===== config.mk =====
export PLATFORM = asap7
export DESIGN_NAME = riscv_mmio
export DESIGN_NICKNAME = d
export VERILOG_FILES = /design/src/rtl/riscv_mmio_pkg.sv /design/src/rtl/riscv_mmio_sync_fifo.sv /design/src/rtl/riscv_mmio.sv
export SDC_FILE = /design/constraint.sdc
export NUM_CORES = 1
export LEC_CHECK = 0
export CELL_PAD_IN_SITES_DETAIL_PLACEMENT = 1
export CELL_PAD_IN_SITES_GLOBAL_PLACEMENT = 2
export CORE_MARGIN = 2
export CORE_UTILIZATION = 46
export CORNER = BC
export DETAILED_ROUTE_END_ITERATION = 8
export DONT_BUFFER_PORTS = 1
export PLACE_DENSITY_LB_ADDON = 0.1
export SETUP_SLACK_MARGIN = 5.0
export SYNTH_ARGS = -nofsm -noshare
export SYNTH_HDL_FRONTEND = slang
export SYNTH_SLANG_ARGS = --single-unit

===== constraint.sdc =====
# times in ps, capacitances in fF
create_clock -name clk -period 580 [get_ports clk]
set_input_delay 29 -clock clk [delete_from_list [all_inputs] [get_ports clk]]
set_output_delay 29 -clock clk [all_outputs]
set_load 1 [all_outputs]

===== src/rtl/riscv_mmio_pkg.sv =====
// riscv_mmio_pkg: region tag and word offsets of the MMIO register map
package riscv_mmio_pkg;
    localparam logic [3:0] MMIO_REGION = 4'h8;
    localparam logic [3:0] UART_CTRL   = 4'h0;
    localparam logic [3:0] UART_RX     = 4'h1;
    localparam logic [3:0] UART_TX     = 4'h2;
    localparam logic [3:0] CYC_CNT     = 4'h4;
    localparam logic [3:0] INST_CNT    = 4'h5;
    localparam logic [3:0] CNT_CLR     = 4'h6;
    localparam logic [3:0] STATUS      = 4'h7;
endpackage


===== src/rtl/riscv_mmio_sync_fifo.sv =====
// sync_fifo: single-clock FIFO whose full/empty come from a separate occupancy count
module sync_fifo #(
    parameter int WIDTH = 8,
    parameter int DEPTH = 8
) (
    input  logic                     clk,
    input  logic                     rst,
    input  logic                     push,
    input  logic                     pop,
    input  logic [WIDTH-1:0]         din,
    output logic [WIDTH-1:0]         dout,
    output logic                     full,
    output logic                     empty,
    output logic [$clog2(DEPTH):0]   count
);
    localparam int AW = $clog2(DEPTH);
    logic [WIDTH-1:0] r_mem [DEPTH];
    logic [AW-1:0]    r_wp;
    logic [AW-1:0]    r_rp;
    logic [AW:0]      r_cnt;
    logic             w_push;
    logic             w_pop;
    assign full   = r_cnt == (AW+1)'(DEPTH);
    assign empty  = r_cnt == '0;
    assign w_push = push && !full;
    assign w_pop  = pop && !empty;
    assign dout   = r_mem[r_rp];
    assign count  = r_cnt;
    always_ff @(posedge clk) begin
        if (rst) begin
            r_wp  <= '0;
            r_rp  <= '0;
            r_cnt <= '0;
        end else begin
            if (w_push) begin
                r_mem[r_wp] <= din;
                r_wp        <= r_wp + 1'b1;
            end
            if (w_pop) r_rp <= r_rp + 1'b1;
            r_cnt <= r_cnt + (AW+1)'(w_push) - (AW+1)'(w_pop);
        end
    end
endmodule


===== src/rtl/riscv_mmio.sv =====
// riscv_mmio: MEM-stage I/O region with UART FIFOs, cycle/instret counters and registered read data
module riscv_mmio
    import riscv_mmio_pkg::*;
#(
    parameter int FIFO_DEPTH = 8,
    parameter int CNT_W      = 32
) (
    input  logic        clk,
    input  logic        rst,
    input  logic        en,
    input  logic [3:0]  we,
    input  logic [31:0] addr,
    input  logic [31:0] din,
    output logic [31:0] dout,
    input  logic        inst_retired,
    output logic [7:0]  uart_tx_data,
    output logic        uart_tx_valid,
    input  logic        uart_tx_ready,
    input  logic [7:0]  uart_rx_data,
    input  logic        uart_rx_valid,
    output logic        uart_rx_ready
);
    localparam int CW = $clog2(FIFO_DEPTH) + 1;
    logic [3:0]       w_off;
    logic             w_rd, w_wr, w_clr, w_ovf_clr;
    logic             w_tx_push, w_tx_full, w_tx_empty;
    logic             w_rx_pop, w_rx_full, w_rx_empty;
    logic [7:0]       w_rx_head;
    logic [CW-1:0]    w_tx_cnt, w_rx_cnt;
    logic [31:0]      w_rdata;
    logic             w_unused;
    logic [CNT_W-1:0] r_cyc, r_inst;
    logic             r_tx_ovf;
    logic [31:0]      r_dout;
    assign w_off         = addr[5:2];
    assign w_unused      = &{1'b0, addr[31:6], addr[1:0]};
    assign w_rd          = en && we == '0;
    assign w_wr          = en && we != '0;
    assign w_tx_push     = w_wr && w_off == UART_TX;
    assign w_clr         = w_wr && w_off == CNT_CLR;
    assign w_ovf_clr     = w_wr && w_off == STATUS;
    assign w_rx_pop      = w_rd && w_off == UART_RX;
    assign uart_tx_valid = !w_tx_empty;
    assign uart_rx_ready = !rst && !w_rx_full;
    assign dout          = r_dout;
    sync_fifo #(.WIDTH(8), .DEPTH(FIFO_DEPTH)) u_tx (
        .clk(clk), .rst(rst), .push(w_tx_push), .pop(uart_tx_valid && uart_tx_ready),
        .din(din[7:0]), .dout(uart_tx_data), .full(w_tx_full), .empty(w_tx_empty), .count(w_tx_cnt)
    );
    sync_fifo #(.WIDTH(8), .DEPTH(FIFO_DEPTH)) u_rx (
        .clk(clk), .rst(rst), .push(uart_rx_valid && uart_rx_ready), .pop(w_rx_pop),
        .din(uart_rx_data), .dout(w_rx_head), .full(w_rx_full), .empty(w_rx_empty), .count(w_rx_cnt)
    );
    always_comb begin
        w_rdata = '0;
        case (w_off)
            UART_CTRL: w_rdata = {30'b0, !w_rx_empty, !w_tx_full};
            UART_RX:   w_rdata = w_rx_empty ? 32'h0 : {24'b0, w_rx_head};
            CYC_CNT:   w_rdata = 32'(r_cyc);
            INST_CNT:  w_rdata = 32'(r_inst);
            STATUS:    w_rdata = {8'(w_tx_cnt), 8'(w_rx_cnt), 15'b0, r_tx_ovf};
            default:   w_rdata = '0;
        endcase
    end
    always_ff @(posedge clk) begin
        if (rst) begin
            r_cyc    <= '0;
            r_inst   <= '0;
            r_tx_ovf <= 1'b0;
            r_dout   <= '0;
        end else begin
            r_cyc    <= w_clr ? '0 : r_cyc + CNT_W'(1);
            r_inst   <= w_clr ? '0 : r_inst + CNT_W'(inst_retired);
            // an overflow in the same cycle as a clear still gets recorded
            r_tx_ovf <= (w_tx_push && w_tx_full) || (r_tx_ovf && !w_ovf_clr);
            if (w_rd) r_dout <= w_rdata;
        end
    end
endmodule


======== Yosys cells after proc, flatten, opt, wreduce, memory -nomap -nowiden ========
Memory sizes are Yosys's and may differ from the RTL's. A register that Yosys moved wholly into a read port is not among the register bits.
Index checks and enable logic that the tools add are counted.
word-level totals
  bits in registers ....................... 117
  RAM bits ................................ 128
  input bits .............................. 82
  memories ................................ 2
cells by class
  add/subtract/negate cells ............... 10
  eq/ne operators ......................... 8
  mux-type cells .......................... 12
  reduce and logical (&&, ||, !) cells .... 28
memories
  name        words  bits a word  read ports  clocked after memory_dff  wr ports  RTL line                    source
  u_rx.r_mem  8      8            1           1                         1         riscv_mmio_sync_fifo.sv:17  logic [WIDTH-1:0] r_mem [DEPTH];
  u_tx.r_mem  8      8            1           1                         1         riscv_mmio_sync_fifo.sv:17
operators with widths
  operator                                                          number
  32-bit case mux with 5 select lines                               1
  32-bit by 1-bit adder with 32-bit output                          1
  32-bit by 1-bit adder with 32-bit output (second input constant)  1
  4-bit by 3-bit == test with 1-bit output (second input constant)  4
  4-bit zero test                                                   4
  1-bit logical AND                                                 15
  3-bit by 1-bit adder with 3-bit output (second input constant)    4
  3-bit 2-to-1 mux                                                  4
  4-bit by 1-bit adder with 4-bit output                            2
  4-bit == test (second input constant)                             2
  8-bit 2-to-1 mux                                                  1
  4-bit by 1-bit subtractor with 4-bit output                       2
  1-bit zero test                                                   6
  1-bit 2-to-1 mux                                                  6
  4-bit by 1-bit == test with 1-bit output (second input constant)  1
  4-bit by 2-bit == test with 1-bit output (second input constant)  1
  4-bit nonzero test                                                1
  2-bit OR reduction                                                1
  1-bit logical OR                                                  1

======== Logic depth before layout (Yosys ltp) ========
Gate-level depths: netlist of the first run.
  word-level depth ........................ 8
  gate-level depth with buffers ........... 10
  depth with buffers taken out ............ 8

======== Hierarchy ========
A second synthesis of the first run with hierarchy kept.
second synthesis, totals
  cell total of the unflattened synthesis .. 1,442
  area total of the unflattened synthesis .. 186.901 um2
modules (own cells, without submodules)
  module      times used  cells an instance  area each (um2)  seq. area each (um2)
  sync_fifo   2           460                57.474           22.453
  riscv_mmio  1           522                71.952           28.285

======== Least setup slack after synthesis of the first run ========
OpenSTA, ideal clock, no wires.
  path type ............................... flip-flop to flip-flop
  from .................................... register u_rx.r_cnt[2] (netlist: u_rx.count[2])
  to ...................................... register u_rx.r_cnt[2] (netlist: u_rx.count[2])
  setup time .............................. 15.0 ps
  data arrival time ....................... 252.8 ps
  required time ........................... 565.0 ps
  setup slack ............................. 312.2 ps
  stages on the path, launching flop included .. 10
  path buffers ............................ 1
  cell sequence ........................... DFFHQNx1 AND4x1 OR5x1 BUFx2 INVx1 AND3x1 FAx1 XNOR2x2 XNOR2x2 AND2x2
on the way
  longest elaborated chain between the ends .. 7
  elaborated cells between the ends (all ways) .. 10
  those cells by class .................... 2 x add/sub; 1 x eq/ne; 7 x reduce/logical
ends and longest elaborated chain
  element                                        RTL line                                      source
  from (decl)                                    riscv_mmio_sync_fifo.sv:20                    logic [AW:0] r_cnt;
  from (signal assigned)                         riscv_mmio_sync_fifo.sv:40                    r_cnt <= r_cnt + (AW+1)'(w_push) - (AW+1)'(w_pop);
  4-bit == test                                  riscv_mmio_sync_fifo.sv:23                    assign full = r_cnt == (AW+1)'(DEPTH);
  1-bit zero test                                riscv_mmio_sync_fifo.sv:25, riscv_mmio.sv:44
  1-bit logical AND                              riscv_mmio.sv:44                              assign uart_rx_ready = !rst && !w_rx_full;
  1-bit logical AND                              riscv_mmio.sv:51                              .clk(clk), .rst(rst), .push(uart_rx_valid && uart_rx_ready), .pop(w_rx_pop),
  1-bit logical AND                              riscv_mmio_sync_fifo.sv:25                    assign w_push = push && !full;
  4-bit by 1-bit adder with 4-bit output         riscv_mmio_sync_fifo.sv:40
  4-bit by 1-bit subtractor with 4-bit output *  riscv_mmio_sync_fifo.sv:40
Mark *: on every way between the ends. The rest lies on a longest branch, timed or not.
A chain may end at the register's enable or synchronous reset.

==> qor.txt, run 1 <==
clk slew on worst S/H paths -> 12 ps
Critical Path End Type -> output pin
die area -> 548 um^2
Site Rows -> 71
part of the Yosys area used for sequential elements -> 0.422
core area -> 371 um^2
Pwr per Cell Area -> 8430 nW/um^2
f_max -> 2450 MHz
Leak Pwr -> 121 nW
Critical Path Slowest Stage Cell -> DFFHQNx1
Worst-Margin Slew -> 254 ps
setup TNS -> 0 ps
post-synthesis cell area -> 173 um^2
status -> finished, final reports clean
root buffer cell -> BUFx4
IO buf count -> 0
WL M4 -> 210 um
ANT cells -> 0
Post-synth ARST share -> 0
postcts setup bufs -> 0
most common cell after layout, fill and taps aside -> DFFHQNx1
syn_nets -> 1386
final slew viol count -> 0
Final Hold Slack -> 4.28 ps
Post-DP Area -> 171 um^2
CTS sink count -> 251
final WL -> 3680 um
final core utilization -> 0.505
CP max FO -> 33
crit share post-route -> 0.705
WL M2 -> 1580 um
Crit Path Category -> reg2out
final RePlAce weighted congestion -> 0.534
syn_area_per_cell -> 0.133 um^2
post-route ant nets -> 0
Worst Hold Class -> in2reg
synth warn -> 1
# IOs -> 124
Die Y -> 23.4 um
total power -> 0.00158 W
final instance area -> 187 um^2
commonest cells after routing, fill and taps aside -> 251 x DFFHQNx1, 149 x NAND2x1, 143 x BUFx2, 110 x OA21x2, 103 x AO21x1
Max rail drop VDD -> 2580 uV
clock buffer depth -> 3
Max stage delay on crit path -> 112 ps
layout cell share with drive strength beyond 1 -> 0.369
number of CTS-inserted buffers -> 31
initial core utilization -> 0.468
worst rel slew slack -> 0.206
critical path arrival -> 380 ps
Top delay family on crit path -> flip-flops
drc violations -> 0
DRT Pass-1 Iters -> 4
RSZ-0062 raised after global routing -> false
largest net degree at the start of global routing -> 67
cell count after synthesis -> 1302
aggregate global-route resource usage -> 0.0789
FF+latch count, synth -> 251
HPWL after DPL -> 2340 um
Worst Setup Start Kind -> flip-flop
Vias -> 11427
die extent in x -> 23.4 um
max_cap viols -> 0
drt via density -> 7.43
dominant synthesized flop cell -> DFFHQNx1
critical-path cell list -> INVx1 -> OA211x2 -> OR3x1 -> OA21x2
initial detailed-routing violation count -> 223
synth unique cells -> 39
worst-case clock skew -> 5.65 ps
synthesis-to-layout area growth -> 8.08%
gr ovfl total -> 0
vias in the first global route -> 10956
Period minus WS final -> 409 ps
CP Buf/Inv Count -> 1
CTS tree -> done
clock latency on the worst-skew pair -> 78 ps
Hold Vio Cnt, Final -> 0
M3 WL -> 1800 um
routed len/inst -> 2.39 um
Setup Viol. Count Final -> 0
first-pass GRT wire length -> 5810 um
data required time of the worst path -> 551 ps
Total Nets Final -> 1460
H-tree depth -> 1
[layout make-up]
cell class / instances / area [um^2]
well taps: 142 / 4.14
fillers: 2427 / 183
repair buffers: 131 / 9.59
flip-flops and latches: 251 / 73.2
multi-input cells: 869 / 89.0
clock inverters: 1 / 0.0729
inverters: 92 / 4.02
clock buffers: 51 / 7.32
[flip-flops by register name, summed over array words and instances (netlist names), named ones only]
signal      count
u_rx.r_rp       3
u_rx.r_wp       3
u_tx.count      4
u_tx.r_wp       3
r_inst         32
u_tx.r_rp       3
r_tx_ovf        1
r_cyc          32
u_rx.r_mem     64
u_rx.count      4
u_tx.r_mem     64
dout           32
[power by group]
group / switching, W / internal (W)
clock network: 0.000237 / 0.000312
logic: 0.0000994 / 0.000163
registers: 0.0000487 / 0.000720
total: 0.000386 / 0.00119
[worst paths after layout]
path | start | to | slack, ps | cells past startpoint
hold reg to reg | dout[3] | dout[3] | 44 | 1
hold / removal | addr[2] | dout[0] | 4 | 5
setup / recovery | flip-flop | uart_tx_data[4] | 171 | 4
setup reg to reg | u_rx.count[0] | u_rx.count[2] | 274 | 8
[metal layers]
layer  GRT usage  vias to the layer above
M1             -                     4621
M2         0.185                     6366
M3         0.165                      353
M4        0.0173                       85
M5        0.0137                        2
M6             0                        0
M7             0                        -
[worst reg2reg max path: stages (launching register included)]
cell and delay (ps):
DFFHQNx1 58, AND4x1 23, OR5x1 70, OA21x2 39, OR3x1 25, FAx1 20
XNOR2x2 29, XNOR2x2 20, AND2x2 14
[cells by family after synthesis]
group                      Yosys count  synth area share
adders and majority gates            2           0.00236
xor gates and xnor gates            33            0.0305
buffers and inverters              182            0.0643
AOI/OAI and AO/OA                  363             0.230
DFF                                251             0.422
and+or+nand+nor                    471             0.250
[cells in the mapped netlist, types with 15 or more instances]
| master | number | area share |
|---|---|---|
| AND2x2 | 69 | 0.035 |
| AND3x1 | 45 | 0.023 |
| AO21x1 | 103 | 0.052 |
| AOI21x1 | 15 | 0.010 |
| BUFx2 | 66 | 0.028 |
| BUFx3 | 18 | 0.0091 |
| DFFHQNx1 | 251 | 0.42 |
| INVx1 | 92 | 0.023 |
| NAND2x1 | 149 | 0.075 |
| NOR2x1 | 56 | 0.028 |
| OA211x2 | 51 | 0.034 |
| OA21x2 | 110 | 0.065 |
| OA22x2 | 16 | 0.013 |
| OAI21x1 | 33 | 0.022 |
| OAI22x1 | 16 | 0.013 |
| OR2x2 | 28 | 0.014 |
| OR3x1 | 46 | 0.023 |
| OR4x1 | 30 | 0.018 |
| OR5x1 | 17 | 0.011 |
| XOR2x2 | 24 | 0.022 |
[per-stage QoR]
| stage | worst slack, ps | std cells |
|---|---|---|
| finish | 171 | 1537 |
| global route | 155 | 1537 |
| CTS | 172 | 1535 |
| detailed placement | 256 | 1357 |
| global placement | 253 | 1357 |
| floorplan | 312 | 1302 |
[timing repair]
action / CTS / global route
gates resized for setup: 0 / 0
endpoints found under the hold margin: 165 / 2
hold buffers: 126 / 2
Power figures use the tool's default switching activity.
==> inputs of run 2 (changes only) <==
Settings changed: CORE_UTILIZATION 46 to 42.
Clock period 580 ps to 410 ps, I/O delays scaled along.
==> run 2 against run 1 <==
  * Sequential power rose by 39%
  * Combinational power rose by 45%
  * Worst setup slack got worse by 87 ps
  * Sequential cell count did not move
  * Die area rose by 7.9%
  * Clock power rose by 31%
  * Critical path depth rose by 1
  * Register-to-register slack got worse by 170 ps
  * Via count rose by 1.3%
  * Critical path type unchanged
==> qor.txt, run 2 (same netlist as run 1, synthesis figures left out) <==
die extent in x -> 24.3 um
die area -> 591 um^2
final slew viol count -> 0
max_cap viols -> 0
Critical Path End Type -> output pin
clock latency on the worst-skew pair -> 77 ps
Worst Setup Start Kind -> flip-flop
total power -> 0.00217 W
WL M4 -> 220 um
worst rel slew slack -> 0.541
vias in the first global route -> 10914
Pwr per Cell Area -> 11500 nW/um^2
synthesis-to-layout area growth -> 8.73%
gr ovfl total -> 0
data required time of the worst path -> 390 ps
Sw Share -> 0.247
M3 WL -> 1820 um
clock buffer depth -> 3
Worst Hold Class -> in2reg
power share of the sequential group -> 0.494
DR top layer -> M5
Total Nets Final -> 1478
commonest cells after routing, fill and taps aside -> 251 x DFFHQNx1, 149 x NAND2x1, 149 x BUFx2, 110 x OA21x2, 103 x AO21x1
Setup Viol. Count Final -> 0
largest net degree at the start of global routing -> 44
initial detailed-routing violation count -> 178
Largest regs -> u_rx.r_mem (64), u_tx.r_mem (64)
root buffer cell -> BUFx4
Worst-Margin Slew -> 147 ps
post-route ant nets -> 0
number of CTS-inserted buffers -> 31
combinational cell fraction of total power -> 0.174
routed len/inst -> 2.40 um
DRT Pass-1 Iters -> 3
drc violations -> 0
Vias -> 11581
Power Internal -> 0.00164 W
Max rail drop VDD -> 3120 uV
clk slew on worst S/H paths -> 12 ps
layout cell share with drive strength beyond 1 -> 0.375
# IOs -> 124
CTS sink count -> 251
ANT cells -> 0
postcts setup bufs -> 0
drt via density -> 7.44
final RePlAce weighted congestion -> 0.539
aggregate global-route resource usage -> 0.0748
Critical Path Slowest Stage Cell -> INVx1
worst-case clock skew -> 5.97 ps
Site Rows -> 74
first-pass GRT wire length -> 5840 um
H-tree depth -> 1
RSZ-0062 raised after global routing -> false
Die Y -> 24.3 um
initial core utilization -> 0.428
most common cell after layout, fill and taps aside -> DFFHQNx1
critical-path cell list -> BUFx3 -> INVx1 -> OA211x2 -> OR3x1 -> OA21x2
f_max -> 3070 MHz
core area -> 405 um^2
IO buf count -> 0
critical path arrival -> 306 ps
final WL -> 3740 um
CTS tree -> done
post_cts resized -> 0
CP max FO -> 33
Leak Pwr -> 122 nW
Crit Path Category -> reg2out
HPWL after DPL -> 2440 um
Max stage delay on crit path -> 61 ps
Clk pwr share -> 0.332
Period minus WS final -> 326 ps
setup TNS -> 0 ps
status -> finished, final reports clean
Hold Vio Cnt, Final -> 0
crit share post-route -> 0.795
Switching Power -> 0.000538 W
WL M2 -> 1610 um
-- run 2: cell types whose count changed in the layout (fill, tap and decap cells not counted) --
cell,change
BUFx3,+8
BUFx2,+6
BUFx4f,+2
BUFx12,-1
BUFx24,-1
CKINVDCx5p33,+1
INVx3,-1
-- run 2: path summary, 6_finish.rpt --
path	endpoint	slack [ps]	cells after the start	from
min	flip-flop	4	6	uart_tx_ready
max reg2reg	u_rx.count[2]	108	8	u_rx.count[0]
max	uart_tx_data[3]	84	5	flip-flop
min reg2reg	u_rx.r_mem[1][1]	35	1	u_rx.r_mem[1][1]
-- run 2: timing repair --
action	CTS	global route
endpoints found under the hold margin	190	27
hold buffers	128	10
endpoints found under the setup margin	0	0
-- run 2: area by class of cell --
type,instances,area (um^2)
Clock inverter,1,0.321
Fill cell,2596,216
Clock buffer,47,6.59
Timing Repair Buffer,149,11.0
Tap cell,148,4.32
Multi-Input combinational cell,869,89.0
Sequential cell,251,73.2
Inverter,92,4.02
-- run 2: per-layer routing --
metal / track usage / vias to the layer above
M7: 0 / -
M6: 0 / 0
M5: 0.0131 / 0
M4: 0.0168 / 93
M3: 0.155 / 355
M2: 0.177 / 6480
M1: - / 4653
-- run 2: power groups by stage --
| stage | Clock [W] | Sequential [W] | Combinational [W] |
|---|---|---|---|
| finish | 0.000721 | 0.00107 | 0.000379 |
| global route | 0.000767 | 0.00108 | 0.000399 |
| CTS | 0.000735 | 0.00107 | 0.000380 |
| detailed placement | 0 | 0.00110 | 0.000337 |
| global placement | 0 | 0.00110 | 0.000335 |
| floorplan | 0 | 0.00109 | 0.000327 |
-- run 2: worst max-delay path, delay by kind of cell (launching register included) --
kind,cells,cell delay [ps]
DFF,1,36
buffers and inverters,2,96
AOI/OAI and AO/OA,2,66
and+or+nand+nor,1,23
-- run 2: per-stage QoR --
step                      instance area (um^2)  std cells  hold slack [ps]  setup WS, ps   util
after floorplan                            173       1302             24.1           142      -
after global placement                     171       1371             21.8           104  0.424
after detailed placement                   171       1371             22.5           102  0.424
after CTS                                  188       1547            0.159          79.4  0.464
after global routing                       188       1557           -0.261          66.8  0.466
final                                      188       1557             4.08          84.0  0.466
